This design was run with modified .lib files in place of the original ASAP7 PDK's. Gate delays, capacitances and power were changed (see the excerpt below), so these are not the results of the original ASAP7. The PDK's .lef, .gds and wire RC files are unchanged.

File: config.mk
export PLATFORM = asap7
export DESIGN_NAME = des_input_stage
export DESIGN_NICKNAME = d
export VERILOG_FILES = /design/src/rtl/des_input_stage.sv
export SDC_FILE = /design/constraint.sdc
export NUM_CORES = 1
export LEC_CHECK = 0
export BUFFER_PORTS_ARGS = -buffer_cell BUFx2_ASAP7_75t_R
export CAP_MARGIN = 20
export CORE_MARGIN = 3
export CORE_UTILIZATION = 40
export CORNER = TC
export CTS_CLUSTER_DIAMETER = 25
export DETAILED_ROUTE_END_ITERATION = 10
export GPL_TIMING_DRIVEN = 0
export HOLD_SLACK_MARGIN = 5.0
export PLACE_DENSITY = 0.66
export SLEW_MARGIN = 5
export SYNTH_ARGS = -nofsm -noshare
export SYNTH_HDL_FRONTEND = slang
export SYNTH_SLANG_ARGS = --single-unit
export TC_NLDM_LIB_FILES = /design/modified/asap7sc7p5t_AO_RVT_TT_nldm_211120.lib /design/modified/asap7sc7p5t_INVBUF_RVT_TT_nldm_220122.lib /design/modified/asap7sc7p5t_OA_RVT_TT_nldm_211120.lib /design/modified/asap7sc7p5t_SIMPLE_RVT_TT_nldm_211120.lib /design/modified/asap7sc7p5t_SEQ_RVT_TT_nldm_220123.lib
File: constraint.sdc
# times in ps, capacitances in fF
create_clock -name clk -period 230 [get_ports clk]
set_input_delay 11.5 -clock clk [delete_from_list [all_inputs] [get_ports clk]]
set_output_delay 11.5 -clock clk [all_outputs]
set_load 1 [all_outputs]
File: src/rtl/des_input_stage.sv
// Byte-serial front end for the DES core: assembles 8-byte data/key/IV groups and hands blocks over valid/ready.
// Optional CBC chaining is compiled in when DES_INPUT_CBC_EN is defined; the default build is ECB.
module des_input_stage (
  input  logic        clk,
  input  logic        rst_n,
  input  logic        s_valid,
  output logic        s_ready,
  input  logic [7:0]  s_data,
  input  logic [1:0]  s_sel,
  output logic        m_valid,
  input  logic        m_ready,
  output logic [63:0] m_block,
  output logic [55:0] m_key,
  input  logic        fb_valid,
  input  logic [63:0] fb_cipher,
  output logic        key_valid,
  output logic        parity_err,
  output logic        nokey_err
);

  localparam int unsigned BLK_W   = 64;
  localparam int unsigned KEY_W   = 56;
  localparam int unsigned BYTE_W  = 8;
  localparam int unsigned CNT_W   = 3;
  localparam int unsigned SEL_W   = 2;
  localparam int unsigned NBYTES  = BLK_W / BYTE_W;

  localparam logic [0:0] COLLECT = 1'b0;
  localparam logic [0:0] HOLD    = 1'b1;

  localparam logic [SEL_W-1:0] SEL_KEY = 2'b01;
  localparam logic [SEL_W-1:0] SEL_IV  = 2'b10;

  logic [0:0]        state;
  logic [0:0]        state_nxt;
  logic [CNT_W-1:0]  cnt;
  logic [SEL_W-1:0]  grp;
  logic [BLK_W-1:0]  asm_q;

  logic              accept;
  logic              last;
  logic [SEL_W-1:0]  grp_cur;
  logic              is_key;
  logic              is_iv;
  logic              is_data;
  logic [BLK_W-1:0]  full;
  logic [KEY_W-1:0]  key_strip;
  logic              key_par_bad;
  logic [BLK_W-1:0]  blk_c;
  logic              unused_bits;

  assign m_valid = (state == HOLD);
  assign s_ready = ~m_valid;

  // Group decode, assembled value and key parity strip/check for the byte being accepted
  always_comb begin
    accept      = s_valid & s_ready;
    last        = accept && (cnt == CNT_W'(NBYTES - 1));
    grp_cur     = (cnt == '0) ? s_sel : grp;
    is_key      = (grp_cur == SEL_KEY);
    is_iv       = (grp_cur == SEL_IV);
    is_data     = !is_key && !is_iv;
    full        = {asm_q[BLK_W-BYTE_W-1:0], s_data};
    key_strip   = '0;
    key_par_bad = 1'b0;
    for (int i = 0; i < int'(NBYTES); i++) begin
      key_strip[KEY_W-1-7*i -: 7] = full[BLK_W-1-BYTE_W*i -: 7];
      key_par_bad = key_par_bad | ~(^full[BLK_W-1-BYTE_W*i -: BYTE_W]);
    end
  end

`ifdef DES_INPUT_CBC_EN
  logic [BLK_W-1:0] chain;

  assign blk_c = full ^ chain;

  // IV completion takes priority over a same-cycle ciphertext feedback
  always_ff @(posedge clk or negedge rst_n) begin
    if (!rst_n) begin
      chain <= '0;
    end else if (last && is_iv) begin
      chain <= full;
    end else if (fb_valid) begin
      chain <= fb_cipher;
    end
  end

  assign unused_bits = ^{asm_q[BLK_W-1:BLK_W-BYTE_W]};
`else
  assign blk_c       = full;
  assign unused_bits = ^{asm_q[BLK_W-1:BLK_W-BYTE_W], fb_valid, fb_cipher, is_iv};
`endif

  always_ff @(posedge clk or negedge rst_n) begin
    if (!rst_n) begin
      state <= COLLECT;
    end else begin
      state <= state_nxt;
    end
  end

  always_comb begin
    state_nxt = state;
    case (state)
      COLLECT: if (last && is_data && key_valid) state_nxt = HOLD;
      HOLD:    if (m_ready)                      state_nxt = COLLECT;
      default:                                   state_nxt = COLLECT;
    endcase
  end

  // Byte assembly, key load and block capture
  always_ff @(posedge clk or negedge rst_n) begin
    if (!rst_n) begin
      cnt        <= '0;
      grp        <= '0;
      asm_q      <= '0;
      m_block    <= '0;
      m_key      <= '0;
      key_valid  <= 1'b0;
      parity_err <= 1'b0;
      nokey_err  <= 1'b0;
    end else begin
      if (accept) begin
        cnt   <= cnt + CNT_W'(1);
        asm_q <= full;
        if (cnt == '0) grp <= s_sel;
      end
      if (last && is_key) begin
        m_key      <= key_strip;
        key_valid  <= 1'b1;
        parity_err <= key_par_bad;
      end
      if (last && is_data) begin
        if (key_valid) m_block   <= blk_c;
        else           nokey_err <= 1'b1;
      end
    end
  end

endmodule
File: asap7_excerpts/config.mk
# From asap7/config.mk (excerpt)
# A value set with ?= is a default, which the design's own settings replace.
export DONT_USE_CELLS          = *x1p*_ASAP7* *xp*_ASAP7*
export DONT_USE_CELLS          += SDF* ICG*
export MIN_ROUTING_LAYER       ?= M2
export MIN_CLK_ROUTING_LAYER   ?= M4
export MAX_ROUTING_LAYER       ?= M7
File: asap7_excerpts/tech.lef
# From asap7/lef/asap7_tech_1x_201209.lef (excerpt)
LAYER M1
  TYPE ROUTING ;
  DIRECTION VERTICAL ;
  PITCH 0.036 ;
  WIDTH 0.018 ;
END M1
LAYER M2
  TYPE ROUTING ;
  DIRECTION HORIZONTAL ;
  WIDTH 0.018 ;
  PITCH 0.045 0.036 ;
END M2
LAYER M3
  TYPE ROUTING ;
  DIRECTION VERTICAL ;
  PITCH 0.036 ;
  WIDTH 0.018 ;
END M3
LAYER M4
  TYPE ROUTING ;
  DIRECTION HORIZONTAL ;
  PITCH 0.048 ;
  WIDTH 0.024 ;
END M4
LAYER M5
  TYPE ROUTING ;
  DIRECTION VERTICAL ;
  PITCH 0.048 ;
  WIDTH 0.024 ;
END M5
LAYER M6
  TYPE ROUTING ;
  DIRECTION HORIZONTAL ;
  PITCH 0.064 ;
  WIDTH 0.032 ;
END M6
LAYER M7
  TYPE ROUTING ;
  DIRECTION VERTICAL ;
  PITCH 0.064 ;
  WIDTH 0.032 ;
  TYPE ROUTING ;
  DIRECTION VERTICAL ;
END M7
# From asap7/lef/asap7sc7p5t_28_R_1x_220121a.lef (excerpt)
SITE asap7sc7p5t
  CLASS CORE ;
  SIZE 0.054 BY 0.270 ;
END asap7sc7p5t
File: asap7_excerpts/setRC.tcl
# From asap7/setRC.tcl (excerpt)
# Resistance in kohm and capacitance in fF, per um of wire. Final timing uses extracted values instead.
set_layer_rc -layer M2 -resistance 4.62311E-02 -capacitance 1.84542E-01
set_layer_rc -layer M3 -resistance 3.63251E-02 -capacitance 1.53955E-01
set_layer_rc -layer M4 -resistance 2.03083E-02 -capacitance 1.89434E-01
set_layer_rc -layer M5 -resistance 1.93005E-02 -capacitance 1.71593E-01
set_layer_rc -layer M6 -resistance 1.18619E-02 -capacitance 1.76146E-01
set_layer_rc -layer M7 -resistance 1.25311E-02 -capacitance 1.47030E-01
set_wire_rc -signal -resistance 3.23151E-02 -capacitance 1.73323E-01
set_wire_rc -clock -resistance 5.13971E-02 -capacitance 1.44549E-01
File: asap7_excerpts/modified/cells.lib
/* modified .lib (not the original values) */
/* Excerpt of the modified library that the flow read. It holds, for a selection of cell families,
   the type with the most total area after synthesis of run 1. It also covers part of the worst
   setup path after synthesis of run 1. Delay tables are given for some arcs of that path, cut to
   the rows and columns near its slews and loads. Where several tables fit an arc's edges, the
   slowest sets its delay; tables that set no delay on this path are left out. Further tables are
   examples, with their first few index points only. Units and nominal conditions, the same in each
   file, are given once. Everything else is left out. */
/* /design/modified/asap7sc7p5t_AO_RVT_TT_nldm_211120.lib (modified) */
library (asap7sc7p5t_AO_RVT_TT_nldm_211120) {
  delay_model : table_lookup;
  capacitive_load_unit (1,ff);
  leakage_power_unit : "1pW";
  time_unit : "1ps";
  voltage_unit : "1V";
  nom_voltage : 0.7;
  lu_table_template (delay_template_7x7_x1) {
    variable_1 : input_net_transition;
    variable_2 : total_output_net_capacitance;
  }
  power_lut_template (power_template_7x7_x1) {
    variable_1 : input_transition_time;
    variable_2 : total_output_net_capacitance;
  }
  cell (AOI21x1_ASAP7_75t_R) {
    area : 0.11664;
    leakage_power () {
      value : 201.865;
    }
    pin (Y) {
      direction : output;
      function : "(!A1 * !B) + (!A2 * !B)";
      timing () {
        related_pin : "B";
        timing_sense : negative_unate;
        timing_type : combinational;
        when : "(A1 * !A2)";
        cell_rise (delay_template_7x7_x1) {
          index_1 ("5, 10");
          index_2 ("0.36, 0.72");
          values ( \
            "6.60149, 7.70707", \
            "7.72853, 8.81557" \
          );
        }
      }
      internal_power () {
        related_pin : "B";
        when : "(!A1 * !A2)";
        rise_power (power_template_7x7_x1) {
          index_1 ("5, 10");
          index_2 ("0.36, 0.72");
          values ( \
            "0.136975, 0.139106", \
            "0.133872, 0.136523" \
          );
        }
      }
    }
    pin (A1) {
      direction : input;
      capacitance : 1.17927;
    }
    pin (A2) {
      direction : input;
      capacitance : 1.02109;
    }
    pin (B) {
      direction : input;
      capacitance : 1.20243;
    }
  }
}
/* /design/modified/asap7sc7p5t_INVBUF_RVT_TT_nldm_220122.lib (modified) */
library (asap7sc7p5t_INVBUF_RVT_TT_nldm_211120) {
  lu_table_template (delay_template_7x7_x1) {
    variable_1 : input_net_transition;
    variable_2 : total_output_net_capacitance;
  }
  cell (BUFx2_ASAP7_75t_R) {
    area : 0.0729;
    leakage_power () {
      value : 309.687;
    }
    pin (Y) {
      direction : output;
      function : "A";
    }
    pin (A) {
      direction : input;
      capacitance : 0.609078;
    }
  }
  cell (BUFx3_ASAP7_75t_R) {
    area : 0.08748;
    pin (Y) {
      direction : output;
      function : "A";
      timing () {
        related_pin : "A";
        timing_sense : positive_unate;
        timing_type : combinational;
        cell_fall (delay_template_7x7_x1) {
          index_1 ("5, 10, 20, 40");
          index_2 ("5.76, 11.52");
          values ( \
            "21.4941, 27.8116", \
            "23.1074, 29.4464", \
            "26.5742, 32.7523", \
            "32.697, 39.0595" \
          );
        }
      }
    }
    pin (A) {
      direction : input;
      capacitance : 0.717733;
    }
  }
  cell (INVx1_ASAP7_75t_R) {
    area : 0.04374;
    leakage_power () {
      value : 95.667;
    }
    pin (Y) {
      direction : output;
      function : "!A";
      timing () {
        related_pin : "A";
        timing_sense : negative_unate;
        timing_type : combinational;
        cell_rise (delay_template_7x7_x1) {
          index_1 ("5, 10");
          index_2 ("0.72, 1.44, 2.88");
          values ( \
            "5.45665, 7.77459, 12.3046", \
            "6.87249, 9.17656, 13.6772" \
          );
        }
      }
    }
    pin (A) {
      direction : input;
      capacitance : 0.923693;
    }
  }
}
/* /design/modified/asap7sc7p5t_OA_RVT_TT_nldm_211120.lib (modified) */
library (asap7sc7p5t_OA_RVT_TT_nldm_211120) {
  lu_table_template (delay_template_7x7_x1) {
    variable_1 : input_net_transition;
    variable_2 : total_output_net_capacitance;
  }
  power_lut_template (power_template_7x7_x1) {
    variable_1 : input_transition_time;
    variable_2 : total_output_net_capacitance;
  }
  cell (OA21x2_ASAP7_75t_R) {
    area : 0.10206;
    leakage_power () {
      value : 407.212;
    }
    pin (Y) {
      direction : output;
      function : "(A1 * B) + (A2 * B)";
      timing () {
        related_pin : "A2";
        timing_sense : positive_unate;
        timing_type : combinational;
        cell_fall (delay_template_7x7_x1) {
          index_1 ("20, 40, 80");
          index_2 ("1.44, 2.88, 5.76");
          values ( \
            "17.8059, 19.9878, 23.6043", \
            "21.5977, 23.7921, 27.4239", \
            "27.0453, 29.3748, 33.1343" \
          );
        }
      }
      internal_power () {
        related_pin : "B";
        when : "(!A1 * A2)";
        rise_power (power_template_7x7_x1) {
          index_1 ("5, 10");
          index_2 ("1.44, 2.88, 5.76");
          values ( \
            "0.0926813, 0.09716, 0.101704", \
            "0.0907054, 0.0950492, 0.0997094" \
          );
        }
      }
    }
    pin (A1) {
      direction : input;
      capacitance : 0.854213;
    }
    pin (A2) {
      direction : input;
      capacitance : 0.900732;
    }
    pin (B) {
      direction : input;
      capacitance : 0.881887;
    }
  }
}
/* /design/modified/asap7sc7p5t_SIMPLE_RVT_TT_nldm_211120.lib (modified) */
library (asap7sc7p5t_SIMPLE_RVT_TT_nldm_211120) {
  lu_table_template (delay_template_7x7_x1) {
    variable_1 : input_net_transition;
    variable_2 : total_output_net_capacitance;
  }
  cell (AND3x1_ASAP7_75t_R) {
    area : 0.08748;
    leakage_power () {
      value : 238.801;
    }
    pin (Y) {
      direction : output;
      function : "(A * B * C)";
      timing () {
        related_pin : "A";
        timing_sense : positive_unate;
        timing_type : combinational;
        cell_rise (delay_template_7x7_x1) {
          index_1 ("5, 10, 20");
          index_2 ("0.72, 1.44, 2.88");
          values ( \
            "19.2748, 22.6033, 28.2957", \
            "20.4151, 23.7853, 29.4122", \
            "22.9373, 26.2105, 31.893" \
          );
        }
      }
    }
    pin (A) {
      direction : input;
      capacitance : 0.695911;
    }
    pin (B) {
      direction : input;
      capacitance : 0.652558;
    }
    pin (C) {
      direction : input;
      capacitance : 0.651702;
    }
  }
  cell (NAND2x1_ASAP7_75t_R) {
    area : 0.08748;
    leakage_power () {
      value : 114.957;
    }
    pin (Y) {
      direction : output;
      function : "(!A) + (!B)";
    }
    pin (A) {
      direction : input;
      capacitance : 1.39616;
    }
    pin (B) {
      direction : input;
      capacitance : 1.39637;
    }
  }
  cell (NAND2x2_ASAP7_75t_R) {
    area : 0.1458;
    pin (Y) {
      direction : output;
      function : "(!A) + (!B)";
      timing () {
        related_pin : "A";
        timing_sense : negative_unate;
        timing_type : combinational;
        cell_fall (delay_template_7x7_x1) {
          index_1 ("20, 40, 80, 160");
          index_2 ("5.76, 11.52");
          values ( \
            "11.0423, 16.2771", \
            "13.5225, 19.2895", \
            "17.0464, 23.9801", \
            "21.5774, 30.7776" \
          );
        }
      }
    }
    pin (A) {
      direction : input;
      capacitance : 2.71009;
    }
    pin (B) {
      direction : input;
      capacitance : 2.87572;
    }
  }
  cell (NOR3x2_ASAP7_75t_R) {
    area : 0.2916;
    leakage_power () {
      value : 400.976;
    }
    pin (Y) {
      direction : output;
      function : "(!A * !B * !C)";
      timing () {
        related_pin : "A";
        timing_sense : negative_unate;
        timing_type : combinational;
        cell_rise (delay_template_7x7_x1) {
          index_1 ("5, 10, 20");
          index_2 ("1.44, 2.88");
          values ( \
            "6.85745, 9.06018", \
            "7.83655, 10.0276", \
            "9.68929, 12.2071" \
          );
        }
      }
    }
    pin (A) {
      direction : input;
      capacitance : 3.67473;
    }
    pin (B) {
      direction : input;
      capacitance : 3.59371;
    }
    pin (C) {
      direction : input;
      capacitance : 3.31515;
    }
  }
  cell (OR2x2_ASAP7_75t_R) {
    area : 0.08748;
    pin (Y) {
      direction : output;
      function : "(A) + (B)";
      timing () {
        related_pin : "B";
        timing_sense : positive_unate;
        timing_type : combinational;
        cell_fall (delay_template_7x7_x1) {
          index_1 ("20, 40");
          index_2 ("1.44, 2.88");
          values ( \
            "17.7591, 19.985", \
            "21.623, 23.8822" \
          );
        }
      }
    }
    pin (A) {
      direction : input;
      capacitance : 0.658732;
    }
    pin (B) {
      direction : input;
      capacitance : 0.676993;
    }
  }
  cell (OR3x1_ASAP7_75t_R) {
    area : 0.08748;
    leakage_power () {
      value : 136.325;
    }
    pin (Y) {
      direction : output;
      function : "(A) + (B) + (C)";
    }
    pin (A) {
      direction : input;
      capacitance : 0.768962;
    }
    pin (B) {
      direction : input;
      capacitance : 0.718981;
    }
    pin (C) {
      direction : input;
      capacitance : 0.719352;
    }
  }
  cell (OR4x1_ASAP7_75t_R) {
    area : 0.10206;
    pin (Y) {
      direction : output;
      function : "(A) + (B) + (C) + (D)";
      timing () {
        related_pin : "D";
        timing_sense : positive_unate;
        timing_type : combinational;
        cell_fall (delay_template_7x7_x1) {
          index_1 ("5, 10, 20, 40");
          index_2 ("2.88, 5.76");
          values ( \
            "30.7734, 37.9549", \
            "31.4215, 38.6055", \
            "32.6464, 39.8259", \
            "34.8349, 42.0122" \
          );
        }
      }
    }
    pin (A) {
      direction : input;
      capacitance : 0.775028;
    }
    pin (B) {
      direction : input;
      capacitance : 0.717411;
    }
    pin (C) {
      direction : input;
      capacitance : 0.71211;
    }
    pin (D) {
      direction : input;
      capacitance : 0.737402;
    }
  }
  cell (TIEHIx1_ASAP7_75t_R) {
    area : 0.04374;
    leakage_power () {
      value : 1.99918;
    }
    pin (H) {
      direction : output;
      function : "1";
    }
  }
  cell (XNOR2x2_ASAP7_75t_R) {
    area : 0.16038;
    leakage_power () {
      value : 501.458;
    }
    pin (Y) {
      direction : output;
      function : "(A * B) + (!A * !B)";
      timing () {
        related_pin : "A";
        timing_sense : positive_unate;
        timing_type : combinational;
        when : "B";
        cell_rise (delay_template_7x7_x1) {
          index_1 ("5, 10, 20");
          index_2 ("1.44, 2.88");
          values ( \
            "11.1721, 13.0575", \
            "11.7611, 13.6463", \
            "12.908, 14.787" \
          );
        }
      }
    }
    pin (A) {
      direction : input;
      capacitance : 1.10883;
    }
    pin (B) {
      direction : input;
      capacitance : 1.072;
    }
  }
}
/* /design/modified/asap7sc7p5t_SEQ_RVT_TT_nldm_220123.lib (modified) */
library (asap7sc7p5t_SEQ_RVT_TT_nldm_220123) {
  lu_table_template (delay_template_7x7) {
    variable_1 : input_net_transition;
    variable_2 : total_output_net_capacitance;
  }
  power_lut_template (passive_power_template_7x1) {
    variable_1 : input_transition_time;
  }
  cell (DFFASRHQNx1_ASAP7_75t_R) {
    area : 0.37908;
    leakage_power () {
      value : 646.363;
    }
    pin (QN) {
      direction : output;
      function : "IQN";
      timing () {
        related_pin : "CLK";
        timing_sense : non_unate;
        timing_type : rising_edge;
        cell_rise (delay_template_7x7) {
          index_1 ("5, 10");
          index_2 ("5.76, 11.52");
          values ( \
            "66.4513, 86.8451", \
            "67.9043, 88.2983" \
          );
        }
      }
    }
    pin (CLK) {
      direction : input;
      capacitance : 0.573995;
      internal_power () {
        when : "(!D * !RESETN * !SETN * !QN)";
        rise_power (passive_power_template_7x1) {
          index_1 ("5, 10");
          values ( \
            "0.18691, 0.184876" \
          );
        }
      }
    }
    pin (D) {
      direction : input;
      capacitance : 0.696482;
    }
    pin (RESETN) {
      direction : input;
      capacitance : 0.91734;
    }
    pin (SETN) {
      direction : input;
      capacitance : 1.33852;
    }
    ff (IQN,IQNN) {
      clear : "!SETN";
      clocked_on : "CLK";
      next_state : "!D";
      preset : "!RESETN";
    }
  }
}
Results with the modified .lib:
Word level (Yosys, flattened, before mapping):

Index checks and enable logic that the tools add are counted.

* add/sub/neg operators: 1
* reduce and logical (&&, ||, !) cells: 18
* bitwise operators: 18
* eq/ne operators: 3
* mux-type cells: 4

Operator list (number)
* XOR reduction 8 bit: 8
* inverter 1 bit: 10
* bitwise OR 1 bit: 7
* logical AND 1 bit: 5
* AND reduction 2 bit: 2
* adder 3 x 1 -> 3 bit, second input constant: 1
* equality test 3 bit, second input constant: 1
* zero test 3 bit: 1
* equality test 2 x 1 -> 1 bit, second input constant: 1
* equality test 2 bit, second input constant: 1
* zero test 1 bit: 2
* 2-to-1 mux 1 bit: 2
* 2-to-1 mux 2 bit: 1
* one-hot mux 1 bit (2 select lines): 1
* bitwise AND 1 bit: 1

* word-level logic and storage cells: 53
* input bits: 79
* register bits: 185
* output and inout bits: 125

Logic depth before layout (Yosys ltp):

Gate-level depths: netlist of run 1.

* depth after elaboration: 9
* gate-level depth with buffers: 8
* gate-level depth less buffers: 5

Worst setup path before layout of run 1:

No wires, ideal clock.

* path type: register to register
* start: reg state, in the netlist m_valid
* end: reg m_block[21]
* slack: -4.2 ps
* path buffers: 2
* period minus slack after synthesis: 234.2 ps
* setup time: 19.1 ps
* data required time: 210.9 ps
* arrival time: 215.1 ps
* stages on the path, launching flop included: 8
* cells stage by stage: DFFASRHQNx1 > NAND2x2 > OR4x1 > OR2x2 > BUFx6f > BUFx3 > OA21x2 > AOI21x1

* longest elaborated chain between the ends: 5

RTL lines
* from (decl): line 34 `logic [0:0] state;`
* from (signal assigned): line 98 `state <= state_nxt;`
* inverter 1 bit: line 53 `assign s_ready = ~m_valid;`
* bitwise AND 1 bit: line 57 `accept = s_valid & s_ready;`
* logical AND 1 bit: line 58 `last = accept && (cnt == CNT_W'(NBYTES - 1));`
* logical AND 1 bit: line 133 `if (last && is_data) begin`
* AND reduction 2 bit (no line)
* to (signal assigned): line 134 `if (key_valid) m_block <= blk_c;`
* to (decl): line 12 `output logic [63:0] m_block,`

Every way passes these cells.
A chain may end at the register's enable or synchronous reset.

Worst setup path in the final report of run 1:

* start: reg cnt[0]
* end: reg m_block[32]

* longest elaborated chain between the ends: 7
* elaborated cells between the ends (all ways): 11
* classes of those cells: eq/ne: 3; mux: 1; reduce/logical: 7

RTL lines
* from (decl): line 36 `logic [CNT_W-1:0] cnt;`
* from (signal assigned): line 124 `cnt <= cnt + CNT_W'(1);`
* zero test 3 bit: line 59 `grp_cur = (cnt == '0) ? s_sel : grp;`
* 2-to-1 mux 2 bit
* equality test 2 x 1 -> 1 bit / equality test 2 bit (equally long branches): line 60, 61
* zero test 1 bit: line 62 `is_data = !is_key && !is_iv;`
* logical AND 1 bit: line 62
* logical AND 1 bit *: line 133
* AND reduction 2 bit (no line) *

Mark *: on every way between the ends. The rest lies on a longest branch, timed or not.

Use of the excerpt's cells after synthesis of run 1:

Cells by type
* DFFASRHQNx1: number 185, area of all instances 70.130 µm²
* OA21x2: number 122, area of all instances 12.451 µm²
* AOI21x1: number 104, area of all instances 12.131 µm²
* XNOR2x2: number 55, area of all instances 8.821 µm²
* INVx1: number 126, area of all instances 5.511 µm²
* NAND2x1: number 61, area of all instances 5.336 µm²
* AND3x1: number 48, area of all instances 4.199 µm²
* BUFx2: number 29, area of all instances 2.114 µm²
* BUFx3: number 14, area of all instances 1.225 µm²
* OR3x1: number 11, area of all instances 0.962 µm²
* OR4x1: number 3, area of all instances 0.306 µm²
* NOR3x2: number 1, area of all instances 0.292 µm²
* NAND2x2: number 1, area of all instances 0.146 µm²
* OR2x2: number 1, area of all instances 0.087 µm²
* TIEHIx1: number 1, area of all instances 0.044 µm²
* other types (11): number 46, area of all instances 5.424 µm²
* all cells: number 808, area of all instances 129.179 µm²

Worst setup path after synthesis of run 1, arc by arc:

No wires, ideal clock.

* path type: register to register
* launch clock arrival: 0.0 ps

Arcs
* DFFASRHQNx1: timing arc CLK->QN, transitions rise->rise, slew at the input 0.0 ps, load capacitance 6.15 fF, cell delay 66.4 ps
* NAND2x2: timing arc A->Y, transitions rise->fall, slew at the input 55.8 ps, load capacitance 5.79 fF, cell delay 14.9 ps
* OR4x1: timing arc D->Y, transitions fall->fall, slew at the input 17.4 ps, load capacitance 5.43 fF, cell delay 38.7 ps
* OR2x2: timing arc B->Y, transitions fall->fall, slew at the input 29.3 ps, load capacitance 2.77 fF, cell delay 21.6 ps
* BUFx6f: timing arc A->Y, transitions fall->fall, slew at the input 10.4 ps, load capacitance 7.18 fF, cell delay 20.0 ps
* BUFx3: timing arc A->Y, transitions fall->fall, slew at the input 12.2 ps, load capacitance 9.01 fF, cell delay 27.4 ps
* OA21x2: timing arc A2->Y, transitions fall->fall, slew at the input 23.3 ps, load capacitance 1.20 fF, cell delay 18.1 ps
* AOI21x1: timing arc B->Y, transitions fall->rise, slew at the input 6.7 ps, load capacitance 0.70 fF, cell delay 8.0 ps

* arrival time: 215.1 ps
* data required time: 210.9 ps
* slack: -4.2 ps

Results with the modified .lib:
==> results of run 1 <==
path summary, 6_finish.rpt:
check | end | start | slack, ps | cells after the start
min in group asynchronous | m_key[44] | rst_n | 15 | 4
max in group asynchronous | m_block[23] | rst_n | 21 | 6
hold reg to reg | nokey_err | nokey_err | 47 | 1
setup reg to reg | m_block[32] | cnt[0] | -18 | 8
setup / recovery | m_block[32] | cnt[0] | -18 | 8
hold / removal | m_block[7] | s_data[7] | 6 | 6
cells in the mapped netlist (4+ instances only):
cell type	n
AND3x1	48
BUFx2	29
BUFx3	14
BUFx4f	5
XOR2x2	4
DFFASRHQNx1	185
AND2x2	8
NAND2x1	61
BUFx6f	12
OR3x1	11
XNOR2x2	55
AOI21x1	104
AO21x1	9
OA21x2	122
INVx1	126
per-layer routing:
| layer | vias up | part of all wire |
|---|---|---|
| M5 | 0 | 0.026 |
| M7 | - | 0 |
| M2 | 5223 | 0.37 |
| M6 | 0 | 0 |
| M1 | 3233 | - |
| M4 | 98 | 0.10 |
| M3 | 460 | 0.51 |
registers in the layout, summed over array words and instances, names as in the netlist:
register / count
asm_q: 56
cnt: 3
grp: 2
key_valid: 1
m_block: 64
m_key: 56
m_valid: 1
nokey_err: 1
parity_err: 1
power by group through the flow:
stage | clock network [mW] | registers, mW | logic (mW)
2_1_floorplan | 0 | 1.53 | 1.78
3_3_place_gp | 0 | 1.62 | 2.30
3_5_place_dp | 0 | 1.62 | 2.33
4_1_cts | 0.783 | 1.60 | 2.71
5_1_grt | 0.815 | 1.66 | 2.88
6_report | 0.781 | 1.63 | 2.72
per-stage QoR:
step	area [um2]	cells	power (mW)	TNS, ps	hold WS, ps
CTS	171	1372	5.09	-338	5.05
global route	176	1382	5.36	-2019	2.15
floorplan	137	992	3.31	-100	-6.28
detailed placement	152	1263	3.94	-2755	23.3
global placement	151	1260	3.92	-33570	32.8
finish	176	1382	5.13	-1271	6.16
area by class of cell:
cell class,count,area (um2)
clock inverter,9,0.787
tap,130,3.79
fill,1604,138
tie,185,8.09
clock buffer,22,4.87
multi-input combinational,436,50.3
inverter,126,5.53
sequential,185,70.1
buffer,59,10.0
timing repair buffer,230,22.7
cell families (layout without fill, tap and decap cells):
group	count (synthesis)	after routing	share of synthesized area
buffers and inverters	186	446	0.0866
flip-flops	185	185	0.543
XOR/XNOR	59	59	0.0733
other	1	185	0.000339
AO/OA/AOI/OAI	238	238	0.200
AND/OR/NAND/NOR	139	139	0.0972
critical path: stages, from the launching register on:
cell and delay (ps):
DFFASRHQNx1 51, BUFx6f 21, AND4x1 26, AO21x2 20
XNOR2x2 23, NOR2x2 19, BUFx12f 25, BUFx12f 22
AOI21x1 9
repair_timing:
action / 4_1_cts / 5_1_grt
hold endpoints to repair: 140 / 5
setup buffers: 18 / 1
hold buffers: 47 / 1
endpoints found under the setup margin: 121 / 136
resized for setup: 113 / 72
cloned: 14 / 8
pin swaps: 18 / 9
==> impl_results.md, run 1 <==
- Outcome: finished with violations
- Violated checks: negative setup slack
- Total GRT Usage: 0.0698
- Max Clock Skew: around 10 ps
- Core Region: between 300 and 400 um2
- Vias in the first global route: 8273
- Period utilization: 1.08
- Final worst path period need: approximately 250 ps
- Ys flop type: DFFASRHQNx1
- Longest Clk Path Bufs: 2
- Slew of the pin with the lowest slew margin: 259 ps
- Req. time, crit path: approximately 300 ps
- Combinational power share: 0.531
- Placed wire-length estimate: approximately 2300 um
- Avg Cell Area, Syn: approximately 0.16 um2
- Kind of end point of the critical path: register
- Final antenna-violating net count: 0
- Yosys cell types: 26
- Cell taking the most area after synthesis: DFFASRHQNx1
- Cell Int Power: around 2.8 mW
- WL/cell: roughly 2.5 um
- Placement Setup Slack: -28.6 ps
- Area grow syn2layout: 36.4%
- Net Switching: about 2.4 mW
- Leakage: approximately 330 nW
- Max cap viols: 0
- M3 usage: 0.144
- Final hold vios: 0
- Routing usage on M2: 0.149
- Worst rel slew slack: 0.191
- GR peak layer: M2
- Routed length on M2: around 1300 um
- Fin nets: 1319
- Hold crit path type: in2reg
- DRC viols: 0
- Worst setup SP type: register
- Via Count: approximately 9000
- Kind of critical path: reg2reg
- Commonest cells after routing, fill and taps aside: 204 x BUFx2, 185 x DFFASRHQNx1, 185 x TIEHIx1
- Die width: between 20 and 25 um
- Max VDD drop: between 7000 and 8000 uV
- Final setup fails: between 100 and 150
- Worst EP arrival: around 320 ps
- # clock sinks: between 150 and 200
- Sw Share: 0.463
- Post-layout util: 0.560
- N_diodes: 0
- Final GP Congestion: between 0.5 and 0.6
- Largest cells by area after synthesis: DFFASRHQNx1 54%, OA21x2 9.6%, AOI21x1 9.4%
- Layout cell share with drive strength beyond 1: 0.441
- M4 GRT Util: 0.0308
- Die span in y: 24.0 um
- Clock Tree Root: BUFx4
- H-tree levels: 4
- Cell Pwr Density: between 20000 and 30000 nW/um2
- CTS tree: built
- Max-slew violations: 0
- Async S/R FF share, synth: 1.00
- Cells after Synth: between 800 and 900
- Largest net degree at the start of global routing: between 50 and 60
- Initial Util: 0.411
- IO Pins: between 200 and 250
- Register area share after synthesis: 0.543
- M3 WL: 1730 um
- Grt total ovfl: 0
- Most common cell after layout, fill and taps aside: BUFx2
- Worst-path clk slew: roughly 19 ps
- Worst-skew pair later-pin latency: about 93 ps
- Global-route wire length before repair: slightly above 5000 um
- Routed wl M4: around 340 um
- Peak Freq: roughly 4000 MHz
- Clock power frac: 0.152
- Drt pass-1 iters: 4
- Iter 0 DRT Violations: approximately 180
- Die area: 575 um2
- Synth Register Bits: roughly 190
- Rows: 65
- Final WS setup: -17.7 ps
- Flop pwr share: 0.317
- Top-area cell type share of the netlist area: 0.543
- PortBufs: roughly 140
- Vias per Instance: 6.52
- Inserted Clock Buffers: 17
- Mapped cell area: approximately 130 um2
- YS warnings: 1
- Crit path max fanout: 5
- Final WL: ~3400 um
- Unrepaired setup endpoints after global routing: yes
Note: power is estimated with default switching activity, not from simulation.
==> run 2, diff against run 1 <==
--- a/config.mk
+++ b/config.mk
@@ -8,13 +8,13 @@
 export BUFFER_PORTS_ARGS = -buffer_cell BUFx2_ASAP7_75t_R
 export CAP_MARGIN = 20
 export CORE_MARGIN = 3
-export CORE_UTILIZATION = 40
+export CORE_UTILIZATION = 46
 export CORNER = TC
 export CTS_CLUSTER_DIAMETER = 25
 export DETAILED_ROUTE_END_ITERATION = 10
 export GPL_TIMING_DRIVEN = 0
 export HOLD_SLACK_MARGIN = 5.0
-export PLACE_DENSITY = 0.66
+export PLACE_DENSITY = 0.73
 export SLEW_MARGIN = 5
 export SYNTH_ARGS = -nofsm -noshare
 export SYNTH_HDL_FRONTEND = slang
Results with the modified .lib:
==> impl_results.md, run 2 (synthesized netlist as in run 1, its figures left out) <==
- Outcome: finished with violations
- Violated checks: negative setup slack
- WL/cell: ~2.4 um
- Global-route wire length before repair: around 4800 um
- Max cap viols: 0
- CP Depth: 8
- Die width: around 23 um
- Max Clock Skew: 7.17 ps
- Final WS setup: -17.1 ps
- Max reg flops: 64
- Hold crit path type: in2async
- Fin area: approximately 170 um2
- Crit path buffers/inverters: 3
- Peak Freq: about 4000 MHz
- N_diodes: 0
- IO Pins: ~200
- Placed wire-length estimate: around 2200 um
- Longest Clk Path Bufs: 2
- Worst-path clk slew: about 19 ps
- Kind of critical path: reg2reg
- Drt pass-1 iters: 4
- Final hold vios: 0
- Via Count: about 8800
- Layout cell share with drive strength beyond 1: 0.412
- DP Area: 152 um2
- Leakage: around 290 nW
- Die area: 518 um2
- CP cell instances: BUFx3, AND4x1, AO21x2, XNOR2x2, BUFx12f, BUFx12f, OA21x2, AOI21x1
- DRC viols: 0
- Worst rel slew slack: 0.349
- CTS tree: built
- Cell Pwr Density: 29400 nW/um2
- # clock sinks: around 190
- Initial Util: 0.470
- Slew of the pin with the lowest slew margin: around 210 ps
- Biggest register: m_block
- Inserted Clock Buffers: 17
- Largest net degree at the start of global routing: 55
- Req. time, crit path: between 200 and 300 ps
- Most common cell after layout, fill and taps aside: BUFx2
- Worst setup SP type: register
- Final GP Congestion: roughly 0.54
- Reg2reg start: cnt[1]
- Worst Setup SP: cnt[1]
- Unrepaired setup endpoints after global routing: yes
- Worst EP arrival: 316 ps
- Iter 0 DRT Violations: roughly 210
- RR Endpoint: m_block[40]
- Commonest cells after routing, fill and taps aside: 206 x BUFx2, 185 x DFFASRHQNx1, 185 x TIEHIx1
- R2R depth: 8
- Period utilization: 1.07
- Critical Path Max Stage Delay: 49 ps
- Most numerous cell on the critical path: BUFx12f
- Vias in the first global route: roughly 8200
- Max VDD drop: 12000 uV
- Fin nets: 1306
- Vias per Instance: ~6.5
- Setup TNS Final: -860 ps
- Crit-path leading delay family: buffers and inverters
- Final antenna-violating net count: 0
- Area grow syn2layout: 30.9%
- Slowest CP cell: DFFASRHQNx1
- Die span in y: 22.8 um
- Grt total ovfl: 0
- PnR Total Power: approximately 5.0 mW
- Total GRT Usage: 0.0742
- Reg2Reg Setup Slack: -17 ps
- Worst Setup EP: m_block[40]
- Kind of end point of the critical path: register
- Crit path max fanout: 10
- Rows: slightly above 60
- Clock Tree Root: BUFx4
- Worst hold margin: between 6 and 7 ps
- PortBufs: between 100 and 150
- Biggest regs: m_block (64), asm_q (56), m_key (56)
- Max-slew violations: 0
- Worst-skew pair later-pin latency: between 80 and 90 ps
- Final setup fails: 100
- Core Region: 275 um2
- Final WL: between 3000 and 4000 um
- Final worst path period need: approximately 250 ps
- H-tree levels: 4
run 2: cell types whose count changed in the layout (fill, tap and decap cells not counted), sizes merged:
cell  delta
BUF     -16
INV      +4
run 2: layout make-up:
type	instances	area [um2]
Buffer	56	8.95
Fill cell	1465	106
Tap cell	122	3.56
Clock inverter	13	1.17
Sequential cell	185	70.1
Tie cell	185	8.09
Inverter	126	5.53
Clock buffer	19	3.92
Timing Repair Buffer	220	19.5
Multi-Input combinational cell	436	48.3
run 2: how the worst min path moves through the flow:
stage / startpoint / endpoint / slack, ps / depth (start not counted)
final: rst_n / m_key[45] / 6 / 4
after global placement: s_sel[0] / grp[0] / 33 / 2
after floorplan: rst_n / asm_q[0] / -6 / 0
after global routing: s_data[4] / m_block[4] / 6 / 6
after detailed placement: rst_n / m_key[45] / 22 / 1
after CTS: s_data[7] / m_block[7] / 7 / 6
run 2: worst register-to-register path, stage by stage, from the launching register on:
cell and delay [ps]:
DFFASRHQNx1 49, BUFx3 23, AND4x1 28, AO21x2 20, XNOR2x2 27, BUFx12f 24
BUFx12f 32, OA21x2 17, AOI21x1 9
run 2: stage by stage:
stage	worst slack, ps	utilization	instances
global placement	-170	0.549	1252
finish	-17.1	0.616	1362
CTS	-11.0	0.610	1357
detailed placement	-27.7	0.554	1255
floorplan	-2.24	-	992
global route	-20.3	0.616	1362
run 2: routing by layer:
layer | GRT usage | wire [um] | part of all wire
M5 | 0.0170 | 95 | 0.030
M7 | 0 | 0 | 0
M6 | 0 | 0 | 0
M4 | 0.0329 | 367 | 0.11
M2 | 0.159 | 1140 | 0.35
M3 | 0.153 | 1620 | 0.50
run 2: what timing repair did:
item,CTS,global route
hold endpoints to repair,194,0
setup endpoints to repair,119,133
cloned,9,4
pin swaps,5,6
resized for setup,83,21
setup buffers,16,3
hold buffers,48,0
run 2: power breakdown:
group	leakage, nW	total [mW]	switching, mW	internal (mW)
sequential	77.8	1.61	0.489	1.12
clock	15.9	0.739	0.463	0.276
combinational	199	2.62	1.37	1.25
total	293	4.97	2.32	2.64
==> run 3, diff against run 2 <==
--- a/config.mk
+++ b/config.mk
@@ -14,7 +14,7 @@
 export DETAILED_ROUTE_END_ITERATION = 10
 export GPL_TIMING_DRIVEN = 0
 export HOLD_SLACK_MARGIN = 5.0
-export PLACE_DENSITY = 0.73
+export PLACE_DENSITY = 0.72
 export SLEW_MARGIN = 5
 export SYNTH_ARGS = -nofsm -noshare
 export SYNTH_HDL_FRONTEND = slang
Results with the modified .lib:
==> impl_results.md, run 3 (synthesized netlist as in run 1, its figures left out) <==
- N_diodes: 0
- Net Switching: 2.25 mW
- Fin nets: between 1000 and 1500
- Placed insts: approximately 1300
- Leakage: 292 nW
- Vias per Instance: 6.48
- Final WL: about 3200 um
- Final GP Congestion: between 0.5 and 0.6
- Final hold vios: 0
- Final WS setup: -15.3 ps
- Placement Setup Slack: -25.3 ps
- Biggest regs: m_block (64), asm_q (56), m_key (56)
- Final setup fails: around 110
- Largest net degree at the start of global routing: between 50 and 60
- Fin area: between 150 and 200 um2
- Clock power frac: 0.170
- Max Clock Skew: between 6 and 7 ps
- Cell Int Power: 2.66 mW
- # clock sinks: approximately 190
- Max-slew violations: 0
- Worst Setup SP: cnt[1]
- Reg2reg start: cnt[1]
- Clock Tree Root: BUFx4
- Total GRT Usage: 0.0733
- IO Pins: around 200
- Iter 0 DRT Violations: around 220
- Flop pwr share: 0.325
- Hold crit path type: in2reg
- Violated checks: negative setup slack
- Worst EP arrival: 313 ps
- Unrepaired setup endpoints after global routing: yes
- Initial Util: 0.470
- Die span in y: around 23 um
- Req. time, crit path: roughly 300 ps
- Max cap viols: 0
- Combinational power share: 0.505
- Placed wire-length estimate: 2230 um
- Slowest CP cell: DFFASRHQNx1
- Vias in the first global route: 8139
- Worst rel slew slack: 0.420
- Setup TNS Final: -996 ps
- DP Area: around 150 um2
- Biggest register: m_block
- Max reg flops: between 60 and 70
- WL/cell: around 2.3 um
- Die width: around 23 um
- Max VDD drop: 11600 uV
- DRC viols: 0
- Sw Share: 0.458
- Slew of the pin with the lowest slew margin: around 190 ps
- Global-route wire length before repair: 4760 um
- Drt pass-1 iters: 4
- Area grow syn2layout: 30.6%
- Rows: a little over 60
- CTS tree: built
- Crit path buffers/inverters: 3
- Critical Path Max Stage Delay: 48 ps
- Final worst path period need: 245 ps
- Crit-path leading delay family: buffers and inverters
- Grt total ovfl: 0
- Longest Clk Path Bufs: 2
- Outcome: finished with violations
- Inserted Clock Buffers: 17
- Commonest cells after routing, fill and taps aside: 212 x BUFx2, 185 x DFFASRHQNx1, 185 x TIEHIx1
- Kind of end point of the critical path: register
- H-tree levels: 4
- Layout cell share with drive strength beyond 1: 0.405
- PortBufs: roughly 140
- Peak Freq: between 4000 and 5000 MHz
- CP cell instances: BUFx3, AND4x1, AO21x2, XNOR2x2, NOR2x1, BUFx6f, BUFx12f, AOI21x1
- Final cell count without fillers: around 1400
- Worst-path clk slew: 21 ps
- Most common cell after layout, fill and taps aside: BUFx2
- Period utilization: 1.07
- Final antenna-violating net count: 0
- Cell Pwr Density: between 20000 and 30000 nW/um2
- Die area: 518 um2
- Worst-skew pair later-pin latency: around 90 ps
- Worst setup SP type: register
- Core Region: between 200 and 300 um2
- Hold_sp: s_data[0]
- Kind of critical path: reg2reg
- Via Count: 8783
- Crit path max fanout: 10
-- run 3: changes by cell type in the layout (fill, tap and decap cells not counted), sizes merged --
cell  delta
INV      -6
BUF      -1
-- run 3: worst paths after layout --
check	end	slack (ps)	depth (start not counted)
min in group asynchronous	m_key[52]	12	5
hold reg to reg	nokey_err	47	1
setup reg to reg	m_block[38]	-15	8
max in group asynchronous	m_key[20]	30	7
setup / recovery	m_block[38]	-15	8
hold / removal	asm_q[0]	11	6
-- run 3: repair_timing --
| item | in CTS | in global routing |
|---|---|---|
| setup buffers | 12 | 0 |
| hold buffers | 48 | 0 |
| pin swaps | 4 | 0 |
| endpoints found under the setup margin | 119 | 132 |
| cloned | 5 | 3 |
| hold endpoints to repair | 130 | 0 |
| gates resized for setup | 60 | 26 |
-- run 3: power by group through the flow --
stage	combinational (mW)	clock (mW)	sequential (mW)
2_1_floorplan	1.78	0	1.53
3_3_place_gp	2.29	0	1.62
3_5_place_dp	2.32	0	1.61
4_1_cts	2.49	0.837	1.60
5_1_grt	2.63	0.865	1.63
6_report	2.48	0.833	1.60
-- run 3: routing by layer --
| layer | routed length (um) | global-route usage | vias to the layer above |
|---|---|---|---|
| M3 | 1570 | 0.151 | 521 |
| M4 | 360 | 0.0347 | 103 |
| M6 | 0 | 0 | 0 |
| M5 | 95 | 0.0161 | 0 |
| M1 | - | - | 3194 |
| M7 | 0 | 0 | - |
| M2 | 1130 | 0.155 | 4965 |
-- run 3: area by class of cell --
class / instances / area (um2)
clock buffers: 25 / 5.77
repair buffers: 209 / 17.8
clock inverters: 7 / 0.627
fillers: 1425 / 106
flip-flops and latches: 185 / 70.1
multi-input cells: 436 / 48.3
well taps: 122 / 3.56
plain buffers: 60 / 8.86
inverters: 126 / 5.54
tie cells: 185 / 8.09
-- run 3: metrics by stage --
stage          power (mW)   util  hold WS [ps]
4_1_cts              4.93  0.608          6.54
3_3_place_gp         3.91  0.549          32.8
3_5_place_dp         3.93  0.554          19.3
2_1_floorplan        3.31      -         -6.28
6_report             4.91  0.614          10.6
5_1_grt              5.13  0.614          8.94
-- run 3: worst min-delay path: stages --
cell    delay [ps]
BUFx2           14
BUFx2           17
BUFx2           17
BUFx2           19
BUFx2           19
OA21x2          14
